--- config.mk ---
export PLATFORM = ihp-sg13g2
export DESIGN_NAME = mult_scheduler_flat
export DESIGN_NICKNAME = d
export VERILOG_FILES = /design/src/rtl/mult_scheduler_if.sv /design/src/rtl/mult_scheduler.sv /design/src/flat_wrapper.sv
export SDC_FILE = /design/constraint.sdc
export NUM_CORES = 1
export LEC_CHECK = 0
export BUFFER_PORTS_ARGS = -buffer_cell sg13g2_buf_2
export CAP_MARGIN = 30
export CORE_ASPECT_RATIO = 1.4
export CORE_MARGIN = 22
export CORE_UTILIZATION = 57
export CTS_CLUSTER_SIZE = 7
export DETAILED_ROUTE_END_ITERATION = 6
export PLACE_DENSITY = 0.81
export SYNTH_ARGS = -nofsm -noshare
export SYNTH_HDL_FRONTEND = slang
export SYNTH_SLANG_ARGS = --single-unit
--- constraint.sdc ---
create_clock -name clk -period 5.4 [get_ports clk]
set_input_delay 1.08 -clock clk [delete_from_list [all_inputs] [get_ports clk]]
set_output_delay 1.08 -clock clk [all_outputs]
set_load 0.005 [all_outputs]
--- src/rtl/mult_scheduler_if.sv ---
// Request/grant and result bus of the shared-multiplier scheduler.
// The requester side drives operands; the scheduler returns grants and per-channel results.
interface mult_scheduler_if #(
  parameter int BITSIZE = 16,
  parameter int NCH     = 4
);
  logic [NCH-1:0]         req;
  logic [NCH*BITSIZE-1:0] in_a;
  logic [NCH*BITSIZE-1:0] in_b;
  logic [NCH-1:0]         gnt;
  logic [NCH*BITSIZE-1:0] out_data;
  logic [NCH-1:0]         out_valid;
  logic                   frame_done;
  logic                   overrun;

  modport master (
    output req, in_a, in_b,
    input  gnt, out_data, out_valid, frame_done, overrun
  );

  modport slave (
    input  req, in_a, in_b,
    output gnt, out_data, out_valid, frame_done, overrun
  );
endinterface

--- src/rtl/mult_scheduler.sv ---
// Frame-synchronous round-robin scheduler time-sharing one signed Q1.x multiplier
// among NCH channels; results are truncated, with the single -1 x -1 overflow saturated.
module mult_scheduler #(
  parameter int BITSIZE = 16,
  parameter int NCH     = 4
) (
  input  logic              clk,
  input  logic              reset,
  input  logic              lrclk,
  mult_scheduler_if.slave   bus
);
  localparam int PTR_W  = $clog2(NCH);
  localparam int PROD_W = 2 * BITSIZE;

  typedef enum logic [1:0] {IDLE, ARB, DRAIN} state_t;

  state_t                    state_q, state_d;
  logic                      lrclk_meta, lrclk_sync, lrclk_prev;
  logic                      lrclk_live, arm;
  logic                      frame_start;
  logic [NCH-1:0]            pending_q, pending_d;
  logic [PTR_W-1:0]          ptr_q, ptr_d;
  logic                      drain_cnt_q, drain_cnt_d;
  logic                      grant_any, issue;
  logic [PTR_W-1:0]          grant_idx;
  logic [NCH-1:0]            grant_vec;
  logic                      done_empty, done_drain, done_p;
  logic [NCH-1:0]            gnt_q;
  logic                      vld_p1, vld_p2;
  logic [PTR_W-1:0]          tag_p1, tag_p2;
  logic signed [BITSIZE-1:0] a_p1, b_p1;
  logic signed [PROD_W-1:0]  product_p2;
  logic [NCH*BITSIZE-1:0]    out_data_q;
  logic [NCH-1:0]            out_valid_q;
  logic                      frame_done_q, overrun_q;

  // The only product whose magnitude reaches 2^(2*BITSIZE-2) is (-1)x(-1);
  // its top two bits read 01 and it is clamped to the largest positive value.
  function automatic logic signed [BITSIZE-1:0] sat_trunc(input logic signed [PROD_W-1:0] p);
    if (p[PROD_W-1:PROD_W-2] == 2'b01)
      return {1'b0, {(BITSIZE-1){1'b1}}};
    return p[PROD_W-2:BITSIZE-1];
  endfunction

  // arm blocks a false frame start when lrclk is already high as reset releases.
  assign frame_start = lrclk_sync & ~lrclk_prev & arm;

  always_comb begin
    state_d     = state_q;
    pending_d   = pending_q;
    ptr_d       = ptr_q;
    drain_cnt_d = drain_cnt_q;
    grant_any   = 1'b0;
    grant_idx   = '0;
    grant_vec   = '0;
    issue       = 1'b0;
    done_empty  = 1'b0;
    done_drain  = 1'b0;

    for (int k = 0; k < NCH; k++) begin
      int idx;
      idx = int'(ptr_q) + k;
      if (idx >= NCH) idx = idx - NCH;
      if (!grant_any && pending_q[idx]) begin
        grant_any = 1'b1;
        grant_idx = PTR_W'(idx);
      end
    end

    case (state_q)
      IDLE: begin
        if (frame_start) begin
          pending_d = bus.req;
          if (bus.req != '0) state_d = ARB;
          else               done_empty = 1'b1;
        end
      end
      ARB: begin
        if (grant_any) begin
          issue                = 1'b1;
          grant_vec            = NCH'(1) << grant_idx;
          pending_d[grant_idx] = 1'b0;
          ptr_d = (grant_idx == PTR_W'(NCH - 1)) ? '0 : grant_idx + 1'b1;
          if ((pending_q & ~grant_vec) == '0) begin
            state_d     = DRAIN;
            drain_cnt_d = 1'b0;
          end
        end else begin
          state_d     = DRAIN;
          drain_cnt_d = 1'b0;
        end
      end
      DRAIN: begin
        drain_cnt_d = 1'b1;
        if (drain_cnt_q) begin
          state_d    = IDLE;
          done_drain = 1'b1;
        end
      end
      default: state_d = IDLE;
    endcase
  end

  always_ff @(posedge clk) begin
    if (reset) begin
      lrclk_meta   <= 1'b0;
      lrclk_sync   <= 1'b0;
      lrclk_prev   <= 1'b0;
      lrclk_live   <= 1'b0;
      arm          <= 1'b0;
      state_q      <= IDLE;
      pending_q    <= '0;
      ptr_q        <= '0;
      drain_cnt_q  <= 1'b0;
      gnt_q        <= '0;
      vld_p1       <= 1'b0;
      tag_p1       <= '0;
      vld_p2       <= 1'b0;
      tag_p2       <= '0;
      out_valid_q  <= '0;
      out_data_q   <= '0;
      done_p       <= 1'b0;
      frame_done_q <= 1'b0;
      overrun_q    <= 1'b0;
    end else begin
      lrclk_meta  <= lrclk;
      lrclk_sync  <= lrclk_meta;
      lrclk_prev  <= lrclk_sync;
      lrclk_live  <= 1'b1;
      if (lrclk_live && !lrclk_meta) arm <= 1'b1;
      state_q     <= state_d;
      pending_q   <= pending_d;
      ptr_q       <= ptr_d;
      drain_cnt_q <= drain_cnt_d;
      gnt_q       <= grant_vec;
      // stage 1: channel tag travels with the captured operands
      vld_p1      <= issue;
      if (issue) tag_p1 <= grant_idx;
      // stage 2: product register
      vld_p2      <= vld_p1;
      tag_p2      <= tag_p1;
      // stage 3: result write-back
      out_valid_q <= vld_p2 ? (NCH'(1) << tag_p2) : '0;
      if (vld_p2) out_data_q[tag_p2*BITSIZE +: BITSIZE] <= sat_trunc(product_p2);
      done_p       <= done_drain;
      frame_done_q <= done_empty | done_p;
      overrun_q    <= frame_start && (state_q != IDLE);
    end
  end

  always_ff @(posedge clk) begin
    // stage 1: operand capture
    if (issue) begin
      a_p1 <= bus.in_a[grant_idx*BITSIZE +: BITSIZE];
      b_p1 <= bus.in_b[grant_idx*BITSIZE +: BITSIZE];
    end
    // stage 2: full-width signed product
    product_p2 <= PROD_W'(a_p1) * PROD_W'(b_p1);
  end

  assign bus.gnt        = gnt_q;
  assign bus.out_data   = out_data_q;
  assign bus.out_valid  = out_valid_q;
  assign bus.frame_done = frame_done_q;
  assign bus.overrun    = overrun_q;
endmodule

--- src/flat_wrapper.sv ---
// flat-port wrapper written by rule: the top's interface ports become plain ports
module mult_scheduler_flat 
#(
  parameter int BITSIZE = 16,
  parameter int NCH     = 4
)
  (clk, reset, lrclk, bus_req, bus_in_a, bus_in_b, bus_gnt, bus_out_data, bus_out_valid, bus_frame_done, bus_overrun);
  mult_scheduler_if #(.BITSIZE(BITSIZE), .NCH(NCH)) bus_i ();
  input  logic clk;
  input  logic reset;
  input  logic lrclk;
  input wire logic [$bits(bus_i.req)-1:0] bus_req;
  input wire logic [$bits(bus_i.in_a)-1:0] bus_in_a;
  input wire logic [$bits(bus_i.in_b)-1:0] bus_in_b;
  output wire logic [$bits(bus_i.gnt)-1:0] bus_gnt;
  output wire logic [$bits(bus_i.out_data)-1:0] bus_out_data;
  output wire logic [$bits(bus_i.out_valid)-1:0] bus_out_valid;
  output wire logic [$bits(bus_i.frame_done)-1:0] bus_frame_done;
  output wire logic [$bits(bus_i.overrun)-1:0] bus_overrun;
  assign bus_i.req = bus_req;
  assign bus_i.in_a = bus_in_a;
  assign bus_i.in_b = bus_in_b;
  assign bus_gnt = bus_i.gnt;
  assign bus_out_data = bus_i.out_data;
  assign bus_out_valid = bus_i.out_valid;
  assign bus_frame_done = bus_i.frame_done;
  assign bus_overrun = bus_i.overrun;
  mult_scheduler #(.BITSIZE(BITSIZE), .NCH(NCH)) u_core (.clk(clk), .reset(reset), .lrclk(lrclk), .bus(bus_i));
endmodule
== Yosys cells after proc, flatten, opt, wreduce, memory -nomap -nowiden ==
Index checks and enable logic that the tools add are counted.

* Muxes and demuxes: 54
* Bitwise operators: 12
* Equal/unequal tests: 9
* Magnitude comparators: 10
* Shift operators: 6
* Reduce and logical (&&, ||, !) cells: 23
* $add $sub $neg: 9
* Multipliers: 1

{| class="wikitable"
|+ Operators with widths
! kind !! number
|-
| $lt A32 B4 Y1 const B || 4
|-
| $mux W32 || 4
|-
| $shiftx A64 B7 Y16 || 2
|-
| $ge A32 B4 Y1 const B || 3
|-
| $sub A32 B4 Y32 const B || 3
|-
| $bwmux W64 || 1
|-
| $mux W16 || 4
|-
| $shift A16 B34 Y64 const A || 1
|-
| $shiftx A16 B34 Y64 || 1
|-
| $neg A6 Y34 || 1
|-
| $mul A16 B16 Y32 || 1
|-
| $mux W1 || 25
|-
| $mux W2 || 10
|-
| $and A4 B4 Y4 || 2
|-
| $bmux W1 S2 || 4
|-
| $mux W4 || 2
|-
| $ne A2 B1 Y1 const B || 4
|-
| $not A4 Y4 || 2
|-
| $pmux W4 S2 || 1
|-
| $shl A1 B2 Y4 const A || 2
|-
| $add A2 B2 Y3 const B || 2
|-
| $logic_and A1 B1 Y1 || 6
|-
| $pmux W2 S3 || 1
|-
| $reduce_bool A2 Y1 || 3
|-
| other kinds (23) || 35
|}

* Logic and storage cells: 146
* Input port bits: 135
* Bits in registers: 159
* Output and inout port bits: 74

== Logic depth before layout (Yosys ltp) ==
Gate-level depths: netlist of the first run.

* Depth after elaboration: 23
* Depth in mapped cells: 33
* Mapped depth without buffers: 25

== Worst setup path after synthesis of the first run ==
Ideal clock, no wire load.

* Path type: flip-flop to flip-flop
* From: register u_core.b_p1[10]
* To: register u_core.product_p2[31]
* Path buffers: 6
* Required time: 5,276 ps
* Arrival time: 3,658 ps
* Clock period less this slack: 3,782 ps
* Stages on the path, launching flop included: 32
* Setup time: 124 ps
* Path slack: 1,618 ps
* Path through: dfrbpq_1 -> buf_16 -> buf_16 -> nand4_1 -> o21ai_1 -> nor2_2 -> o21ai_1 -> nand3_1 -> a21o_1 -> buf_8 -> and3_2 -> buf_8 -> a21o_1 -> a221oi_1 -> buf_4 -> nand3_1 -> a221oi_1 -> xor2_1 -> xor2_1 -> and4_1 -> a22oi_1 -> o21ai_1 -> nand2_2 -> a221oi_1 -> o21ai_1 -> a21oi_2 -> o21ai_1 -> buf_4 -> a21oi_2 -> or3_1 -> nand4_1 -> xnor2_1

* Cells in the longest elaborated chain, start to end: 1

{| class="wikitable"
|+ RTL lines
! item !! line !! source
|-
| from (decl) || mult_scheduler.sv:31 || <nowiki>logic signed [BITSIZE-1:0] a_p1, b_p1;</nowiki>
|-
| from (signal assigned) || mult_scheduler.sv:155 || <nowiki>b_p1 <= bus.in_b[grant_idx*BITSIZE +: BITSIZE];</nowiki>
|-
| $mul A16 B16 Y32 || mult_scheduler.sv:158 || <nowiki>product_p2 <= PROD_W'(a_p1) * PROD_W'(b_p1);</nowiki>
|-
| to (signal assigned) || mult_scheduler.sv:158 ||
|-
| to (decl) || mult_scheduler.sv:32 || <nowiki>logic signed [PROD_W-1:0] product_p2;</nowiki>
|}

Every way passes these cells.
A chain may end at the register's enable or synchronous reset.

== Final worst setup path of the first run ==
* From: register u_core.b_p1[5]
* To: register u_core.product_p2[31]

Same word-level chain as after synthesis.

==> results.sh, run 1 <==
export IMPL_status="complete, but fails checks"
export IMPL_violations="max-fanout violations"
export IMPL_final_common_cell="nand2_1"
export IMPL_synth_seq_area_share=0.185
export IMPL_synth_cells=3070
export IMPL_well_tap_count=0
export IMPL_drtIter0Drc=1820
export IMPL_fin_crit_ps=4950
export IMPL_cts_sinks=144
export IMPL_finClkSkew_ps=9.37
export IMPL_die_x_um=263
export IMPL_ys_types=40
export IMPL_drive_above_1_share=0.0901
export IMPL_critical_path_most_common_cell="o21ai_1"
export IMPL_num_io_pins=209
export IMPL_crit_start="u_core.b_p1[5]"
export IMPL_worstMarginPinSlew_ps=889
export IMPL_drv_fanout=1
export IMPL_grt_pass1_wl_mm=132
export IMPL_die_area_mm2=0.0919
export IMPL_antenna_found_initial=0
export IMPL_maxSlewHeadroom=0.645
export IMPL_post_place_ws_ps=429
export IMPL_startpoint_type="flip-flop"
export IMPL_fmax_mhz=202
export IMPL_cts_tree="built"
export IMPL_regToRegEndpoint="u_core.product_p2[31]"
export IMPL_worstReg2RegStart="u_core.b_p1[5]"
export IMPL_crit_slowest_cell="xnor2_1"
export IMPL_hp_start="u_core.vld_p1"
export IMPL_clock_latency_ps=290
export IMPL_grt_overflow_total=0
export IMPL_fillers=3498
export IMPL_firstDrtPassIters=5
export IMPL_cts_path_max_buffers=3
export IMPL_mostFrequentLayoutCells="nand2_1, xnor2_1, o21ai_1"
export IMPL_synthTopCellsByArea="dfrbpq_1, xnor2_1, nand2_1"
export IMPL_synth_ff_type="dfrbpq_1"
export IMPL_rr_worst_depth=26
export IMPL_synth_top_area_share=0.185
export IMPL_worstPathMaxFanout=8
export IMPL_rows=80
export IMPL_dp_cells=3321
export IMPL_fin_crit_sh=0.917
export IMPL_numCtsBuffers=49
export IMPL_vias=22300
export IMPL_viasPerCell=6.55
export IMPL_crit_type="flip-flop to flip-flop"
export IMPL_min_path_type="flip-flop to flip-flop"
export IMPL_finalSetupViolations=0
export IMPL_route_detailed_drc=0
export IMPL_die_height_um=350
export IMPL_slowest_delay_ps=310
export IMPL_post_drt_wl_per_cell_um=25.3
export IMPL_coreArea_mm2=0.0660
export IMPL_initial_utilization=0.578
export IMPL_fin_ws_ps=449
export IMPL_synth_top_cell_by_area="dfrbpq_1"
export IMPL_dp_hpwl_mm=70.2
export IMPL_rsz0062_at_grt="false"
export IMPL_hold_viol=0
export IMPL_grt_use_total=0.119
export IMPL_syn_area_mm2=0.0381
export IMPL_slew_viol_final=0
export IMPL_cap_violations=0
export IMPL_cts_root_buffer="buf_16"
export IMPL_postRouteAntennaNets=0
export IMPL_finalSetupTns_ps=0
export IMPL_cts_resized=0
export IMPL_final_cells=3396
export IMPL_crit_path_end="u_core.product_p2[31]"
export IMPL_io_buffers=208
export IMPL_ys_ff_latch=144
export IMPL_crit_required_ps=5570
export IMPL_syn_to_final_growth_pct=7.49
export IMPL_place_congestion=0.642
export IMPL_ys_warn_count=1
export IMPL_arrival_ps=5120
export IMPL_htree_levels=5
export IMPL_grt_pass1_vias=20400
export IMPL_r2r_slack_ps=450
export IMPL_final_core_util=0.621
export IMPL_diodes=0
export IMPL_postSynthAreaPerCell_um2=12.4
export IMPL_fin_nets=3517
export IMPL_cp_end_kind="flip-flop"
export IMPL_path_clk_slew_ps=20
export IMPL_grt_start_max_net_pins=17
export IMPL_drt_total_wl_mm=85.9
==> cell type report <==
type,count,area [µm²],area share
Multi-Input combinational cell,2533,26600,0.649
Timing Repair Buffer,442,3610,0.0881
Clock buffer,49,2220,0.0542
Sequential cell,144,7050,0.172
Clock inverter,16,87.1,0.00212
Inverter,68,374,0.00912
Tie cell,144,1050,0.0255
==> worst min-delay path by stage <==
stage	end	cells past startpoint
floorplan	u_core.vld_p2	1
global placement	u_core.vld_p2	1
detailed placement	u_core.vld_p2	1
CTS	u_core.vld_p2	1
global route	u_core.vld_p2	1
finish	u_core.vld_p2	1
==> metrics by stage <==
step	hold slack, ps	instance area, µm²
2_1_floorplan	246	39200
3_3_place_gp	253	38600
3_5_place_dp	256	38600
4_1_cts	266	40900
5_1_grt	278	41000
6_report	264	41000
==> synth_stat cells (13+ instances only) <==
library cell / number
nand2_1: 459
xnor2_1: 374
o21ai_1: 321
nor2_1: 293
a21oi_1: 223
buf_1: 171
dfrbpq_1: 144
xor2_1: 116
a22oi_1: 85
nand3_1: 74
inv_1: 66
nand4_1: 66
and2_1: 61
a21o_1: 59
buf_8: 59
buf_2: 54
or2_1: 54
nand2b_1: 48
nor3_1: 45
nor2b_1: 36
a221oi_1: 33
mux4_1: 32
buf_4: 27
or3_1: 26
mux2_1: 24
nor4_1: 19
and3_1: 17
and4_1: 17
nand2_2: 14
buf_16: 13
==> metal layers <==
metal,vias up,global-route usage,routed length (µm)
Metal1,11000,-,-
Metal5,-,0,60
Metal2,10100,0.317,43200
Metal3,1192,0.165,33700
Metal4,18,0.0124,8860
==> sequential cells by signal, indices dropped and copies added (netlist names), 2 cells and up <==
name                  flops
u_core.tag_p1             2
u_core.bus.out_valid      4
u_core.ptr_q              2
u_core.pending_q          4
u_core.tag_p2             2
u_core.bus.out_data      64
u_core.product_p2        17
u_core.b_p1              16
u_core.bus.gnt            4
u_core.state_q            2
u_core.a_p1              16
==> worst max-delay path: cells and delay by family (launching register included) <==
family,cells,cell delay (ps)
xor+xnor,6,1180
buf+inv,2,330
simple gates,1,150
flops,1,240
compound gates,17,2900
==> repair_timing <==
| action | in CTS | in global routing |
|---|---|---|
| setup buffers | 0 | 10 |
| hold endpoints to repair | 0 | 0 |
| setup endpoints to repair | 0 | 1 |
| hold buffers | 0 | 0 |
==> logic make-up after synthesis <==
kind of cell           synth area share
AND/OR/NAND/NOR                   0.278
AO/OA/AOI/OAI                     0.190
XOR/XNOR                          0.186
buffers and inverters             0.117
flip-flops                        0.185
multiplexers                     0.0434
other                          0.000190
Power of run 1 is left out: the tool's default activity adds up to more than one toggle a clock period on the data nets, which glitch-free logic cannot reach.
==> inputs of run 2 (changes only) <==
--- a/config.mk
+++ b/config.mk
@@ -12,6 +12,8 @@
 export CORE_UTILIZATION = 57
 export CTS_CLUSTER_SIZE = 7
 export DETAILED_ROUTE_END_ITERATION = 6
+export GPL_TIMING_DRIVEN = 0
+export HOLD_SLACK_MARGIN = 0.12
 export PLACE_DENSITY = 0.81
 export SYNTH_ARGS = -nofsm -noshare
 export SYNTH_HDL_FRONTEND = slang
==> results.sh, run 2 (synthesized netlist as in run 1, its figures left out) <==
export IMPL_fin_ws_ps=394
export IMPL_grtUsagemetal2=0.367
export IMPL_use_metal4=0.0507
export IMPL_drive_above_1_share=0.129
export IMPL_initial_utilization=0.578
export IMPL_slew_viol_final=0
export IMPL_crit_type="flip-flop to flip-flop"
export IMPL_worstMarginPinSlew_ps=458
export IMPL_maxSlewHeadroom=0.817
export IMPL_fin_nets=3781
export IMPL_grt_pass1_vias=21700
export IMPL_violations="max-fanout violations"
export IMPL_grt_busiest_layer="Metal2"
export IMPL_slowest_delay_ps=260
export IMPL_finClkSkew_ps=25.3
export IMPL_syn_to_final_growth_pct=17.2
export IMPL_fin_crit_ps=5010
export IMPL_rsz0062_at_grt="false"
export IMPL_cp_end_kind="flip-flop"
export IMPL_numCtsBuffers=49
export IMPL_drt_total_wl_mm=105
export IMPL_min_path_type="flip-flop to flip-flop"
export IMPL_grt_overflow_total=0
export IMPL_post_drt_wl_per_cell_um=28.6
export IMPL_io_buffers=208
export IMPL_critical_path_most_common_cell="xnor2_1"
export IMPL_htree_levels=5
export IMPL_clock_latency_ps=310
export IMPL_antenna_found_initial=1
export IMPL_worstPathMaxFanout=8
export IMPL_die_x_um=263
export IMPL_r2r_slack_ps=390
export IMPL_postRouteAntennaNets=0
export IMPL_fmax_mhz=200
export IMPL_fin_crit_sh=0.927
export IMPL_rows=80
export IMPL_startpoint_type="flip-flop"
export IMPL_hold_viol=0
export IMPL_vias=24200
export IMPL_die_height_um=350
export IMPL_crit_required_ps=5580
export IMPL_drtIter0Drc=2237
export IMPL_cts_path_max_buffers=3
export IMPL_place_congestion=0.639
export IMPL_crit_slowest_cell="xnor2_1"
export IMPL_arrival_ps=5190
export IMPL_grt_pass1_wl_mm=155
export IMPL_well_tap_count=0
export IMPL_coreArea_mm2=0.0660
export IMPL_fillers=3379
export IMPL_grt_use_total=0.145
export IMPL_die_area_mm2=0.0919
export IMPL_holdWs_ps=269
export IMPL_grt_start_max_net_pins=17
export IMPL_cap_violations=0
export IMPL_hp_start="u_core.vld_p1"
export IMPL_firstDrtPassIters=5
export IMPL_final_common_cell="nand2_1"
export IMPL_finalSetupViolations=0
export IMPL_final_core_util=0.677
export IMPL_crit_start="u_core.b_p1[8]"
export IMPL_viasPerCell=6.60
export IMPL_grt_use_metal3=0.189
export IMPL_dp_hpwl_mm=86.9
export IMPL_status="complete, but fails checks"
export IMPL_worstReg2RegStart="u_core.b_p1[8]"
export IMPL_holdBufCountCts=0
export IMPL_path_clk_slew_ps=20
export IMPL_post_place_ws_ps=-136
export IMPL_mostFrequentLayoutCells="nand2_1, xnor2_1, buf_1"
export IMPL_cts_tree="built"
export IMPL_cts_sinks=144
export IMPL_route_detailed_drc=0
export IMPL_largest_reg_flops=64
export IMPL_diodes=0
export IMPL_drv_fanout=1
export IMPL_num_io_pins=209
export IMPL_cts_root_buffer="buf_16"
==> run 2: final cells by class <==
| class | count | area, µm² | area share |
|---|---|---|---|
| multi-input cells | 2533 | 26600 | 0.596 |
| clock inverters | 16 | 87.1 | 0.00195 |
| plain buffers | 324 | 4100 | 0.0918 |
| flip-flops and latches | 144 | 7050 | 0.158 |
| tie cells | 144 | 1050 | 0.0234 |
| inverters | 68 | 377 | 0.00844 |
| repair buffers | 382 | 3190 | 0.0713 |
| clock buffers | 49 | 2220 | 0.0497 |
==> run 2: worst paths after layout <==
kind	end	cells past startpoint
min reg2reg	u_core.vld_p2	1
min	u_core.vld_p2	1
max	u_core.product_p2[31]	34
max reg2reg	u_core.product_p2[31]	34
==> run 2: layer usage <==
metal / wire length, µm / up-vias / share of wire
Metal1: - / 11500 / -
Metal2: 49000 / 10900 / 0.47
Metal4: 17000 / 48 / 0.16
Metal3: 38500 / 1723 / 0.37
Metal5: 182 / - / 0.0017
==> run 2: worst max-delay path: cells and delay by family, from the launching register on <==
family	cells	cell delay, ps
DFF	1	210
AOI/OAI and AO/OA	13	1550
xor gates and xnor gates	6	1030
and+or+nand+nor	4	570
buffers and inverters	11	1490
==> run 2: per-stage QoR <==
stage,cell area [µm²],std cells,TNS (ps)
2_1_floorplan,39200,3213,0
3_3_place_gp,41100,3421,0
3_5_place_dp,42200,3574,-161
4_1_cts,44500,3641,0
5_1_grt,44700,3660,0
6_report,44700,3660,0
==> run 2: what timing repair did <==
| item | CTS | global route |
|---|---|---|
| setup buffers | 2 | 19 |
| cloned | 0 | 0 |
| endpoints found under the setup margin | 3 | 6 |
| resized for setup | 0 | 19 |
| pin swaps | 1 | 13 |
Power of run 2 is left out for the same reason.
==> inputs of run 3 (changes only) <==
--- a/config.mk
+++ b/config.mk
@@ -7,14 +7,16 @@
 export LEC_CHECK = 0
 export BUFFER_PORTS_ARGS = -buffer_cell sg13g2_buf_2
 export CAP_MARGIN = 30
+export CELL_PAD_IN_SITES_DETAIL_PLACEMENT = 1
+export CELL_PAD_IN_SITES_GLOBAL_PLACEMENT = 1
 export CORE_ASPECT_RATIO = 1.4
 export CORE_MARGIN = 22
-export CORE_UTILIZATION = 57
+export CORE_UTILIZATION = 48
 export CTS_CLUSTER_SIZE = 7
 export DETAILED_ROUTE_END_ITERATION = 6
 export GPL_TIMING_DRIVEN = 0
 export HOLD_SLACK_MARGIN = 0.12
-export PLACE_DENSITY = 0.81
+export PLACE_DENSITY = 0.88
 export SYNTH_ARGS = -nofsm -noshare
 export SYNTH_HDL_FRONTEND = slang
 export SYNTH_SLANG_ARGS = --single-unit
==> results.sh, run 3 (synthesized netlist as in run 1, its figures left out) <==
export IMPL_status="complete, but fails checks"
export IMPL_violations="max-fanout violations"
export IMPL_initial_utilization=0.482
export IMPL_htree_levels=5
export IMPL_viasPerCell=6.78
export IMPL_fmax_mhz=197
export IMPL_drv_fanout=1
export IMPL_worstPathMaxFanout=8
export IMPL_grt_pass1_wl_mm=180
export IMPL_die_x_um=282
export IMPL_postRouteAntennaNets=0
export IMPL_post_place_ws_ps=-253
export IMPL_grt_use_total=0.147
export IMPL_drive_above_1_share=0.138
export IMPL_grt_start_max_net_pins=17
export IMPL_rsz0062_at_grt="true"
export IMPL_cts_sinks=144
export IMPL_mostFrequentLayoutCells="nand2_1, xnor2_1, o21ai_1"
export IMPL_hold_viol=0
export IMPL_well_tap_count=0
export IMPL_fin_nets=3797
export IMPL_die_area_mm2=0.107
export IMPL_final_common_cell="nand2_1"
export IMPL_grt_pass1_vias=23500
export IMPL_rows=88
export IMPL_grt_overflow_total=0
export IMPL_crit_start="u_core.b_p1[12]"
export IMPL_worstMarginPinSlew_ps=409
export IMPL_whs_path_depth=1
export IMPL_cts_root_buffer="buf_16"
export IMPL_maxSlewHeadroom=0.837
export IMPL_fin_ws_ps=336
export IMPL_crit_type="flip-flop to flip-flop"
export IMPL_hold_end="u_core.lrclk_prev"
export IMPL_place_congestion=0.641
export IMPL_drtIter0Drc=2236
export IMPL_fin_crit_sh=0.938
export IMPL_drt_total_wl_mm=125
export IMPL_finClkSkew_ps=18.5
export IMPL_startpoint_type="flip-flop"
export IMPL_holdWs_ps=267
export IMPL_antenna_found_initial=0
export IMPL_numCtsBuffers=49
export IMPL_hp_start="u_core.lrclk_sync"
export IMPL_path_clk_slew_ps=20
export IMPL_cts_path_max_buffers=3
export IMPL_dp_hpwl_mm=99.5
export IMPL_cap_violations=0
export IMPL_slew_viol_final=0
export IMPL_slowest_delay_ps=280
export IMPL_min_path_type="flip-flop to flip-flop"
export IMPL_coreArea_mm2=0.0792
export IMPL_vias=24900
export IMPL_fin_crit_ps=5060
export IMPL_post_drt_wl_per_cell_um=33.9
export IMPL_worstReg2RegStart="u_core.b_p1[12]"
export IMPL_regToRegEndpoint="u_core.product_p2[31]"
export IMPL_r2r_slack_ps=340
export IMPL_cp_end_kind="flip-flop"
export IMPL_cts_tree="built"
export IMPL_clock_latency_ps=310
export IMPL_diodes=0
export IMPL_die_height_um=378
export IMPL_syn_to_final_growth_pct=17.7
export IMPL_crit_required_ps=5570
export IMPL_critical_path_most_common_cell="o21ai_1"
export IMPL_io_buffers=208
export IMPL_crit_slowest_cell="nor3_1"
export IMPL_route_detailed_drc=0
export IMPL_num_io_pins=209
export IMPL_finalSetupViolations=0
export IMPL_rr_worst_depth=35
export IMPL_firstDrtPassIters=7
export IMPL_largest_reg_flops=64
export IMPL_arrival_ps=5240
[run 3: how the worst max path moves through the flow]
stage | end | slack, ps | cells after the start
floorplan | u_core.product_p2[31] | 1620 | 31
global placement | u_core.product_p2[31] | 410 | 30
detailed placement | u_core.product_p2[31] | -250 | 33
CTS | u_core.product_p2[25] | 40 | 34
global route | u_core.product_p2[31] | -70 | 35
finish | u_core.product_p2[31] | 340 | 35
[run 3: cell type report]
class / count / area (µm²)
fill: 5897 / 34300
multi-input combinational: 2533 / 26600
sequential: 144 / 7050
buffer: 324 / 4110
timing repair buffer: 398 / 3380
clock buffer: 49 / 2220
tie: 144 / 1050
inverter: 68 / 377
clock inverter: 16 / 87.1
[run 3: what timing repair did]
item	in CTS	in global routing
setup buffers	4	33
hold buffers	0	0
setup endpoints to repair	5	8
resized for setup	2	45
pin swaps	2	25
[run 3: stage by stage]
stage	TNS [ps]	instances	cell area [µm²]	utilization
after CTS	0	3643	44500	0.562
after global routing	-74.0	3676	44900	0.567
after detailed placement	-440	3574	42200	0.533
final	0	3676	44900	0.567
after global placement	0	3421	41100	0.519
after floorplan	0	3213	39200	-
[run 3: critical path: cells and delay by family, from the launching register on]
kind | cells | cell delay (ps)
buf+inv | 10 | 1430
xor+xnor | 5 | 710
simple gates | 11 | 1480
mux | 1 | 100
flops | 1 | 200
compound gates | 8 | 1050
[run 3: layer usage]
layer	global-route usage	wire length, µm	share of wire
Metal2	0.393	63400	0.51
Metal3	0.182	43800	0.35
Metal4	0.0422	17300	0.14
Metal5	0.000224	306	0.0025
Power of run 3 is left out for the same reason.
